==> src/rtl/fifo_rr_arbiter.sv <==
// Round-robin read scheduler draining NUM_IN upstream fifos into one downstream fifo.
// Pops are combinational on the grant; the popped word is forwarded one cycle later.
module fifo_rr_arbiter #(
   parameter int unsigned NUM_IN     = 4,
   parameter int unsigned DATA_WIDTH = 4,
   parameter int unsigned MAX_BURST  = 4
) (
   input  logic                           clk,
   input  logic                           rst,
   input  logic                           en,
   input  logic [NUM_IN-1:0]              in_empty,
   input  logic [NUM_IN*DATA_WIDTH-1:0]   in_data,
   output logic [NUM_IN-1:0]              in_rd_en,
   input  logic                           out_full,
   input  logic                           out_almost_full,
   input  logic                           out_almost_empty,
   input  logic                           out_empty,
   output logic                           out_wr_en,
   output logic [DATA_WIDTH-1:0]          out_data,
   output logic [1:0]                     state,
   output logic [$clog2(NUM_IN)-1:0]      grant,
   output logic [7:0]                     xfer_count
);

   localparam int unsigned GW = $clog2(NUM_IN);
   localparam int unsigned BW = (MAX_BURST > 1) ? $clog2(MAX_BURST) : 1;

   typedef enum logic [1:0] {
      IDLE   = 2'd0,
      ACTIVE = 2'd1,
      PAUSE  = 2'd2
   } state_t;

   state_t                state_q, state_d;
   logic [GW-1:0]         grant_q, grant_d;
   logic [BW-1:0]         burst_q, burst_d;
   logic [GW-1:0]         sel_q;
   logic                  wr_q;
   logic [7:0]            xfer_q;
   logic                  stop;
   logic                  resume;
   logic                  any_req;
   logic                  pop;
   logic [DATA_WIDTH-1:0] lane_data [NUM_IN];

   // First non-empty lane at or after start (inclusive) or strictly after it; holds start if none.
   function automatic logic [GW-1:0] find_lane(input logic [GW-1:0]     start,
                                                input logic [NUM_IN-1:0] empty,
                                                input logic              inclusive);
      logic [GW-1:0] res;
      logic          found;
      int unsigned   idx;
      res   = start;
      found = 1'b0;
      for (int unsigned k = 0; k < NUM_IN; k++) begin
         idx = (32'(start) + k) % NUM_IN;
         if (!found && (inclusive || (k != 0)) && !empty[idx]) begin
            res   = GW'(idx);
            found = 1'b1;
         end
      end
      return res;
   endfunction

   assign stop    = out_full | out_almost_full;
   assign resume  = !stop & (out_almost_empty | out_empty);
   assign any_req = |(~in_empty);
   assign pop     = |in_rd_en;

   always_comb begin
      in_rd_en = '0;
      if ((state_q == ACTIVE) && en && !in_empty[grant_q] && !stop) begin
         in_rd_en[grant_q] = 1'b1;
      end
   end

   // Next-state, grant rotation and burst accounting
   always_comb begin
      state_d = state_q;
      grant_d = grant_q;
      burst_d = burst_q;
      if (!en) begin
         state_d = IDLE;
      end else begin
         case (state_q)
            IDLE: begin
               if (any_req) begin
                  state_d = ACTIVE;
                  grant_d = find_lane(grant_q, in_empty, 1'b1);
                  burst_d = '0;
               end
            end
            ACTIVE: begin
               if (stop) begin
                  state_d = PAUSE;
               end else if (!any_req) begin
                  state_d = IDLE;
               end else if (pop && (burst_q == BW'(MAX_BURST - 1))) begin
                  grant_d = find_lane(grant_q, in_empty, 1'b0);
                  burst_d = '0;
               end else if (pop) begin
                  burst_d = burst_q + BW'(1);
               end else begin
                  grant_d = find_lane(grant_q, in_empty, 1'b0);
                  burst_d = '0;
               end
            end
            PAUSE: begin
               if (resume) begin
                  state_d = ACTIVE;
               end
            end
            default: state_d = IDLE;
         endcase
      end
   end

   always_ff @(posedge clk) begin
      if (!rst) begin
         state_q <= IDLE;
         grant_q <= '0;
         burst_q <= '0;
      end else begin
         state_q <= state_d;
         grant_q <= grant_d;
         burst_q <= burst_d;
      end
   end

   // One-cycle forwarding of the popped word plus the write counter
   always_ff @(posedge clk) begin
      if (!rst) begin
         wr_q   <= 1'b0;
         sel_q  <= '0;
         xfer_q <= '0;
      end else begin
         wr_q <= pop;
         if (pop) begin
            sel_q <= grant_q;
         end
         if (wr_q) begin
            xfer_q <= xfer_q + 8'd1;
         end
      end
   end

   always_comb begin
      for (int unsigned i = 0; i < NUM_IN; i++) begin
         lane_data[i] = in_data[i*DATA_WIDTH +: DATA_WIDTH];
      end
   end

   always_comb begin
      out_data = '0;
      if (wr_q) begin
         out_data = lane_data[sel_q];
      end
   end

   assign out_wr_en  = wr_q;
   assign state      = state_q;
   assign grant      = grant_q;
   assign xfer_count = xfer_q;

endmodule
==> config.mk <==
export PLATFORM = ihp-sg13g2
export DESIGN_NAME = fifo_rr_arbiter
export DESIGN_NICKNAME = d
export VERILOG_FILES = /design/src/rtl/fifo_rr_arbiter.sv
export SDC_FILE = /design/constraint.sdc
export NUM_CORES = 1
export LEC_CHECK = 0
export BUFFER_PORTS_ARGS = -buffer_cell sg13g2_buf_4
export CAP_MARGIN = 20
export CORE_MARGIN = 20
export CORE_UTILIZATION = 52
export DETAILED_ROUTE_END_ITERATION = 8
export GPL_ROUTABILITY_DRIVEN = 1
export PLACE_DENSITY_LB_ADDON = 0.15
export SYNTH_ARGS = -nofsm -noshare
export SYNTH_HDL_FRONTEND = slang
export SYNTH_SLANG_ARGS = --single-unit
==> constraint.sdc <==
create_clock -name clk -period 1.6 [get_ports clk]
set_input_delay 0.16 -clock clk [delete_from_list [all_inputs] [get_ports clk]]
set_output_delay 0.16 -clock clk [all_outputs]
set_load 0.05 [all_outputs]
==> summary.txt, run 1 <==
Die
  – Core area: between 0.003 and 0.004 mm^2
  – Die Height: about 110 um
  – # IOs: 48
  – # rows: 16
  – Initial core utilization: around 57%
  – Die W: ~110 um
  – TAP cells: 0
  – DIE AREA: around 0.011 mm^2

Clock tree
  – Post-CTS setup buffer count: 0
  – CTS Hold Bufs: 0
  – Num CTS Buffers: 5
  – H-tree levels: 2
  – PostCTS Resize Cnt: 0
  – Clock latency on the worst-skew pair: roughly 0.18 ns
  – Reg clk slew, reported paths: ~0.050 ns
  – Root buf cell: buf_2
  – CTS tree: built
  – Max clock buf depth: 2
  – Sink Count: 17

Route
  – Remaining routing DRC violations: 0
  – Drt wl/cell: 22.2 um
  – Via count: roughly 1.3k
  – Detail Route Antenna Nets: 0
  – Drt via density: 5.62
  – Final Routed Wirelength: 4950 um
  – Initial DRC count: between 50 and 60
  – Initial DRT Pass Iterations: 4

Global route
  – GRT overflow: 0
  – Antenna violations before repair: 0
  – Vias in the first global route: between 1k and 1.5k
  – Total track usage: 6.31%
  – Largest net degree at the start of global routing: 9
  – First-pass GRT wire length: around 7800 um

Job
  – Max_cap viols: 0

STA
  – Slew @ Worst Pin: around 0.25 ns
  – Setup Viol. Count Final: 0
  – Final Cycle Share: between 90% and 100%
  – Final hold slack: 0.142 ns
  – Clk_skew: around 0.0015 ns
  – Fmax: ~680 MHz
  – Number of max-fanout violations in the final report: 0
  – RSZ-0062 raised after global routing: false
  – Setup TNS: 0 ns
  – Count of pins over their slew limit: 0
  – Slew Limit Headroom: 90.1%
  – Final min period: 1.48 ns
  – Final Hold Viols: 0

Pwr
  – Pleak: around 77 nW
  – Max IR drop VDD: about 3.0 mV
  – Total power: around 930 uW
  – Pwr dens: between 300 and 400 mW/mm^2

Worst setup path
  – CP peak stage delay: 0.34 ns
  – CP Buf/Inv Count: 1
  – Cell Chain, Critical Path: mux4_1, nor3_2, and2_1, buf_4
  – R2R Setup Slk: 0.22 ns
  – Crit path DAT: 1.32 ns
  – Critical Path End Type: output pin
  – Crit-path max FO: 7
  – Critical path class: reg -> out
  – CP startpoint kind: register
  – CP top delay family: simple AND/OR/NAND/NOR gates
  – Critical Path RT: 1.44 ns
  – CP max-delay cell: mux4_1

Cells and area
  – Nets: ~250
  – Antenna diodes: 0
  – Post-route insts no fill: 223
  – Area growth syn-to-layout: 36.5%
  – Multi-input gate area: ~0.0013 mm^2
  – Register area: between 800 and 900 um^2
  – Share of layout cells above drive strength 1: roughly 25%
  – Fillers: ~180
  – Final core occ: 77.8%

Yosys
  – Gate count after technology mapping: 153
  – Synthesized area: between 0.002 and 0.0025 mm^2
  – Main synth FF type: dfrbpq_1
  – Synthesis warning total: 1
  – Share of the synthesized area in the top cell type: around 37%
  – Top post-synthesis cells by count: nor2_1, dfrbpq_1, nand2_1, and2_1
  – Syn Area/Cell: 14.8 um^2
  – Sequential fraction of the synthesis area: between 30 and 40%
  – Seq cells post-synth: 17
  – Synth top area cells: dfrbpq_1, mux4_1, nor2_1, nand2_1, and2_1
  – Yosys top cell by area: dfrbpq_1
  – Yosys cell types: 30
  – Most common cell in the netlist: nor2_1

Placed design
  – # port buffers: 47
  – Gpl congestion: slightly above 0.5
  – Post-DP HPWL: approximately 4300 um
  – Placed insts: between 200 and 250

Status
  – Status: finished clean

Hold path
  – Hold Crit Class: in -> reg
==> placed cells by master (no fill, tap or decap), drive strengths merged, types with 9 or more instances in the layout <==
cell type and count:
and2 10, nand2 14, buf 61, inv 9, nor2 23, o21ai 9
a21oi 11, dfrbpq 17, tiehi 17
==> final timing paths <==
check / start / to / depth (start not counted)
worst max-delay path: grant[0] / in_rd_en[1] / 4
worst min-delay path: en / state[0] / 3
worst max register to register: grant[0] / grant[1] / 7
worst min register to register: burst_q[1] / burst_q[1] / 2
==> sequential cells by signal, summed over array words and instances (netlist names) <==
| signal | count |
|---|---|
| xfer_count | 8 |
| sel_q | 2 |
| state | 2 |
| grant | 2 |
| out_wr_en | 1 |
| burst_q | 2 |
==> stage by stage <==
stage,instance area [um^2],setup WS [ns]
2_1_floorplan,2390,0.0983
3_3_place_gp,3030,0.336
3_5_place_dp,3030,0.267
4_1_cts,3090,0.102
5_1_grt,3090,0.0216
6_report,3090,0.119
==> power by group <==
group	internal [mW]	total, mW	switching, mW
sequential	0.583	0.592	0.00957
combinational	0.0884	0.179	0.0904
clock	0.0676	0.160	0.0927
==> worst reg2reg max path, stage by stage, from the launching register on <==
cell and delay [ns]:
dfrbpq_1 0.28, buf_1 0.18, nor2b_1 0.19, nand4_1 0.21, and4_1 0.14, o21ai_1 0.10
nand2_1 0.09, a21oi_2 0.07
==> area by class of cell <==
type / instances / share of cell area, %
Clock inverter: 3 / 0.528
Multi-Input combinational cell: 119 / 41.9
Timing Repair Buffer: 56 / 24.2
Tie cell: 17 / 3.99
Clock buffer: 5 / 1.47
Sequential cell: 17 / 26.9
Inverter: 6 / 1.06
==> layer usage <==
metal | up-vias | track usage, % | wire [um]
Metal5 | - | 0 | 0
Metal4 | 0 | 0 | 84
Metal3 | 26 | 8.39 | 1900
Metal2 | 556 | 18.2 | 2970
Metal1 | 672 | - | -
==> kinds of logic after synthesis <==
logic type,count (synthesis),share of synthesized area [%]
AND/OR/NAND/NOR,78,30.0
AO/OA/AOI/OAI,26,11.7
flip-flops,17,36.8
buffers and inverters,16,6.09
XOR/XNOR,8,5.12
multiplexers,7,10.0
other,1,0.320
Power figures use the tool's default switching activity.
==> inputs of run 2 (changes only) <==
--- a/config.mk
+++ b/config.mk
@@ -8,10 +8,11 @@
 export BUFFER_PORTS_ARGS = -buffer_cell sg13g2_buf_4
 export CAP_MARGIN = 20
 export CORE_MARGIN = 20
-export CORE_UTILIZATION = 52
+export CORE_UTILIZATION = 56
 export DETAILED_ROUTE_END_ITERATION = 8
 export GPL_ROUTABILITY_DRIVEN = 1
 export PLACE_DENSITY_LB_ADDON = 0.15
+export RECOVER_POWER = 50
 export SYNTH_ARGS = -nofsm -noshare
 export SYNTH_HDL_FRONTEND = slang
 export SYNTH_SLANG_ARGS = --single-unit
==> constraint.sdc (replaced) <==
create_clock -name clk -period 1.81 [get_ports clk]
set_input_delay 0.181 -clock clk [delete_from_list [all_inputs] [get_ports clk]]
set_output_delay 0.181 -clock clk [all_outputs]
set_load 0.05 [all_outputs]
==> run 2 against run 1 <==
  * Power down 12%
  * Critical endpoint is now in_rd_en[2]
  * Clock skew is 0.0025 ns higher
  * Combinational power shrank 12%
  * Via count grew 3.7%
  * Largest power group unchanged
  * Critical path depth did not move
==> summary.txt, run 2 (synthesized netlist as in run 1, its figures left out) <==
Cells and area
  – Finished Cell Area: around 0.003 mm^2
  – Multi-input gate area: 0.00129 mm^2
  – Most frequent cells in the layout: buf_4, nor2_1, buf_1, dfrbpq_1, tiehi
  – Area growth syn-to-layout: 32.3%
  – Antenna diodes: 0
  – Register area: ~830 um^2
  – Fillers: about 160
  – Max reg flops: 8
  – Nets: approximately 250
  – Share of layout cells above drive strength 1: 19.3%
  – Commonest non-fill, non-tap cell in the layout: buf_4

Die
  – Die W: between 100 and 150 um
  – DIE AREA: 0.0107 mm^2
  – Core area: 0.00383 mm^2
  – Initial core utilization: roughly 59%
  – TAP cells: 0
  – # IOs: 48
  – # rows: 16
  – Die Height: 104 um

Route
  – Initial DRT Pass Iterations: 4
  – Detail Route Antenna Nets: 0
  – Drt wl/cell: roughly 23 um
  – Remaining routing DRC violations: 0
  – Via count: roughly 1.3k
  – Initial DRC count: 86
  – Final Routed Wirelength: 5070 um
  – Drt via density: 5.83

Worst setup path
  – Critical Path RT: roughly 1.6 ns
  – Crit-path max FO: 6
  – CP startpoint kind: register
  – Critical path class: reg -> out
  – Crit path DAT: 1.31 ns
  – Critical Path End Type: output pin

Clock tree
  – Num CTS Buffers: 5
  – Clock latency on the worst-skew pair: approximately 0.18 ns
  – PostCTS Resize Cnt: 0
  – CTS tree: built
  – Post-CTS setup buffer count: 0
  – Max clock buf depth: 2
  – H-tree levels: 2
  – Root buf cell: buf_2
  – Sink Count: 17
  – CTS Hold Bufs: 0
  – Reg clk slew, reported paths: around 0.060 ns

Pwr
  – Pwr dens: between 200 and 300 mW/mm^2
  – Pleak: between 70 and 80 nW
  – Sw frac: between 20% and 30%
  – Sequential fraction of design power: between 60% and 70%
  – Sw power: around 170 uW
  – Clock power share: between 10% and 20%
  – Max IR drop VDD: roughly 1.3 mV
  – Comb pwr share: a little under a fifth
  – Int Pwr: 650 uW
  – Total power: 823 uW

Placed design
  – Dpl cell area: just over 0.003 mm^2
  – Gpl congestion: 0.540
  – # port buffers: 47
  – Post-DP HPWL: 4280 um

STA
  – Number of max-fanout violations in the final report: 0
  – Slew @ Worst Pin: 0.252 ns
  – RSZ-0062 raised after global routing: false
  – Final Cycle Share: between 80% and 90%
  – Slew Limit Headroom: 89.9%
  – Fmax: between 600 and 700 MHz
  – Setup Viol. Count Final: 0
  – Final Hold Viols: 0
  – Clk_skew: roughly 0.004 ns
  – Final min period: 1.49 ns
  – Count of pins over their slew limit: 0
  – Setup TNS: 0 ns

Global route
  – GRT overflow: 0
  – Total track usage: 6.52%
  – Antenna violations before repair: 0
  – Vias in the first global route: about 1.2k
  – Largest net degree at the start of global routing: 9
  – First-pass GRT wire length: approximately 7900 um

Job
  – Max_cap viols: 0

Status
  – Status: finished clean

Hold path
  – Hold Crit Class: in -> reg
run 2: cell types whose count changed in the layout (fill, tap and decap cells not counted):
cell    before  now
nor3_1       0    1
nor3_2       2    1
buf_4       47   35
buf_1        9   21
run 2: metal layers:
metal | vias to the layer above | track usage (%) | wire length (um)
Metal1 | 666 | - | -
Metal2 | 580 | 18.8 | 2910
Metal3 | 53 | 8.65 | 1900
Metal4 | 2 | 0.0916 | 257
Metal5 | - | 0 | 3
run 2: final timing paths:
kind / from / to / slack, ns / cells after the start
setup / recovery: grant[0] / in_rd_en[2] / 0.32 / 4
hold / removal: en / state[1] / 0.17 / 3
setup reg to reg: grant[0] / grant[0] / 0.43 / 8
hold reg to reg: burst_q[1] / burst_q[1] / 0.35 / 2
run 2: cell type report:
type / instances / share of cell area, %
Timing Repair Buffer: 56 / 22.0
Clock buffer: 5 / 1.51
Sequential cell: 17 / 27.8
Multi-Input combinational cell: 119 / 43.0
Inverter: 6 / 1.09
Tie cell: 17 / 4.11
Clock inverter: 3 / 0.544
run 2: power by group through the flow:
stage / logic (mW) / clock network [mW] / registers (mW)
CTS: 0.158 / 0.147 / 0.522
global route: 0.170 / 0.167 / 0.522
floorplan: 0.0965 / 0 / 0.539
global placement: 0.153 / 0 / 0.530
detailed placement: 0.158 / 0 / 0.531
finish: 0.158 / 0.143 / 0.522
run 2: critical path: stages (launching register included):
cell	delay (ns)
dfrbpq_1	0.26
mux4_1	0.34
or3_1	0.25
nor3_1	0.12
buf_4	0.16
run 2: per-stage QoR:
stage               cells  hold slack [ns]  utilization [%]  worst slack [ns]
global route          223            0.148             78.3             0.218
finish                223            0.172             78.3             0.322
CTS                   223            0.164             80.5             0.323
global placement      215            0.300             78.9             0.549
detailed placement    215            0.326             78.9             0.477
floorplan             169            0.275                -             0.135
==> inputs of run 3 (changes only) <==
--- a/config.mk
+++ b/config.mk
@@ -8,7 +8,7 @@
 export BUFFER_PORTS_ARGS = -buffer_cell sg13g2_buf_4
 export CAP_MARGIN = 20
 export CORE_MARGIN = 20
-export CORE_UTILIZATION = 56
+export CORE_UTILIZATION = 47
 export DETAILED_ROUTE_END_ITERATION = 8
 export GPL_ROUTABILITY_DRIVEN = 1
 export PLACE_DENSITY_LB_ADDON = 0.15
==> constraint.sdc (replaced) <==
create_clock -name clk -period 1.26 [get_ports clk]
set_input_delay 0.126 -clock clk [delete_from_list [all_inputs] [get_ports clk]]
set_output_delay 0.126 -clock clk [all_outputs]
set_load 0.05 [all_outputs]
==> run 3 against run 2 <==
  * Clock power increased by 44%
  * Sequential share of layout area down 0.84 points
  * Sequential power grew 44%
  * Global-route usage fell by 0.51 points
  * Critical path depth increased by 3
  * Sequential cell count is the same
  * Core utilization fell by 8.3 points
  * First-iteration DRC count decreased by 27%
  * Routed wire length grew 0.36%
  * Combinational power up 50%
  * Non-clock buffer count is 6 higher
  * Critical endpoint is now grant[0]
  * Largest cell class unchanged
==> summary.txt, run 3 (synthesized netlist as in run 1, its figures left out) <==
Route
  – Initial DRT Pass Iterations: 4
  – Drt wl/cell: between 20 and 25 um
  – Initial DRC count: 63
  – Drt via density: about 5.6
  – Detail Route Antenna Nets: 0
  – Via count: between 1k and 1.5k
  – Remaining routing DRC violations: 0
  – Final Routed Wirelength: 5090 um

Die
  – Die Height: ~110 um
  – Core area: approximately 0.0044 mm^2
  – Initial core utilization: a little over 50%
  – # IOs: 48
  – # rows: 17
  – Die W: 109 um
  – DIE AREA: about 0.012 mm^2
  – TAP cells: 0

Pwr
  – Total power: around 1.2 mW
  – Pwr dens: just under 400 mW/mm^2
  – Pleak: 102 nW
  – Max IR drop VDD: approximately 2.6 mV

Job
  – Max_cap viols: 0

Global route
  – Largest net degree at the start of global routing: 9
  – Vias in the first global route: 1291
  – GRT overflow: 0
  – First-pass GRT wire length: 8130 um
  – Total track usage: between 6 and 7%
  – Antenna violations before repair: 0

Worst setup path
  – Crit path DAT: 1.31 ns
  – R2R Setup Slk: 0.03 ns
  – Critical Path End Type: register
  – Critical path class: reg -> reg
  – Worst R2R End: grant[0]
  – FF-to-FF Start: grant[0]
  – Critical Path RT: 1.33 ns
  – Worst r2r path cells: 7
  – CP startpoint kind: register
  – Crit-path max FO: 5

Hold path
  – Hold Crit Class: in -> reg
  – Hold endpoint: state[0]
  – Hold path depth: 3
  – Min-Delay Startpoint: en

Clock tree
  – Sink Count: 17
  – Num CTS Buffers: 5
  – Reg clk slew, reported paths: roughly 0.06 ns
  – Max clock buf depth: 2
  – Clock latency on the worst-skew pair: around 0.18 ns
  – CTS Hold Bufs: 0
  – H-tree levels: 2
  – CTS tree: built
  – Root buf cell: buf_2

Cells and area
  – Final core occ: 69.9%
  – Share of layout cells above drive strength 1: roughly 23%
  – Area growth syn-to-layout: 37.1%
  – Antenna diodes: 0
  – Max reg flops: 8
  – Post-route insts no fill: roughly 230
  – Finished Cell Area: approximately 0.0031 mm^2
  – Commonest non-fill, non-tap cell in the layout: buf_4
  – Most frequent cells in the layout: buf_4, nor2_1, buf_1, tiehi, dfrbpq_1
  – Nets: around 260

STA
  – Slew Limit Headroom: roughly 91%
  – Count of pins over their slew limit: 0
  – Final min period: between 1 and 1.5 ns
  – Min setup slack post-route: 0.0279 ns
  – Final Cycle Share: 97.8%
  – Final hold slack: approximately 0.11 ns
  – Fmax: 812 MHz
  – Slew @ Worst Pin: between 0.2 and 0.25 ns
  – Setup TNS: 0 ns
  – Final Hold Viols: 0
  – Number of max-fanout violations in the final report: 0
  – Clk_skew: roughly 0.0045 ns
  – RSZ-0062 raised after global routing: true
  – Setup Viol. Count Final: 0

Placed design
  – Gpl congestion: 0.502
  – # port buffers: 47
  – Post-DP HPWL: 4270 um
  – Placed insts: 216
  – Pre-CTS WS: roughly 0.056 ns
  – Dpl cell area: 0.00305 mm^2

Status
  – Status: finished clean
[run 3: cell types whose count changed in the layout (fill, tap and decap cells not counted), sizes merged]
cell  change
buf       +6
[run 3: area by class of cell]
cell class                 instances  area, um^2
clock inverter                     3        16.3
multi-input combinational        119        1300
timing repair buffer              62         751
tie                               17         123
sequential                        17         836
fill                             228        1340
inverter                           6        32.7
clock buffer                       5        45.4
[run 3: worst max-delay path by stage]
stage                        start          end  slack [ns]  depth (start not counted)
after floorplan           grant[0]  in_rd_en[2]       -0.05                          5
after global placement    grant[0]     grant[0]        0.12                          5
after detailed placement  grant[0]     grant[0]        0.06                          7
after CTS                 grant[0]  in_rd_en[2]       0.001                          4
after global routing      grant[0]     grant[0]       -0.04                          7
final                     grant[0]     grant[0]        0.03                          7
[run 3: critical path: stages (launching register included)]
cell and delay, ns:
dfrbpq_2 0.22, mux4_1 0.25, buf_1 0.09, nor3_2 0.11, buf_1 0.14, a21oi_2 0.07
nand3_1 0.07, mux2_1 0.17
[run 3: report_power, final]
part           switching (mW)  internal (mW)
Sequential             0.0110          0.741
Combinational           0.120          0.117
Clock                   0.120         0.0859
[run 3: metal layers]
metal | GRT usage [%] | up-vias | wire length (um)
Metal1 | - | 676 | -
Metal4 | 0 | 0 | 188
Metal5 | 0 | - | 0
Metal2 | 17.3 | 573 | 3080
Metal3 | 8.01 | 41 | 1820
[run 3: repair_timing]
action,in CTS,in global routing
pin swaps,2,2
gates resized for setup,2,5
setup buffers,4,1
gates cloned,0,0
setup endpoints to repair,4,4
hold endpoints to repair,0,0
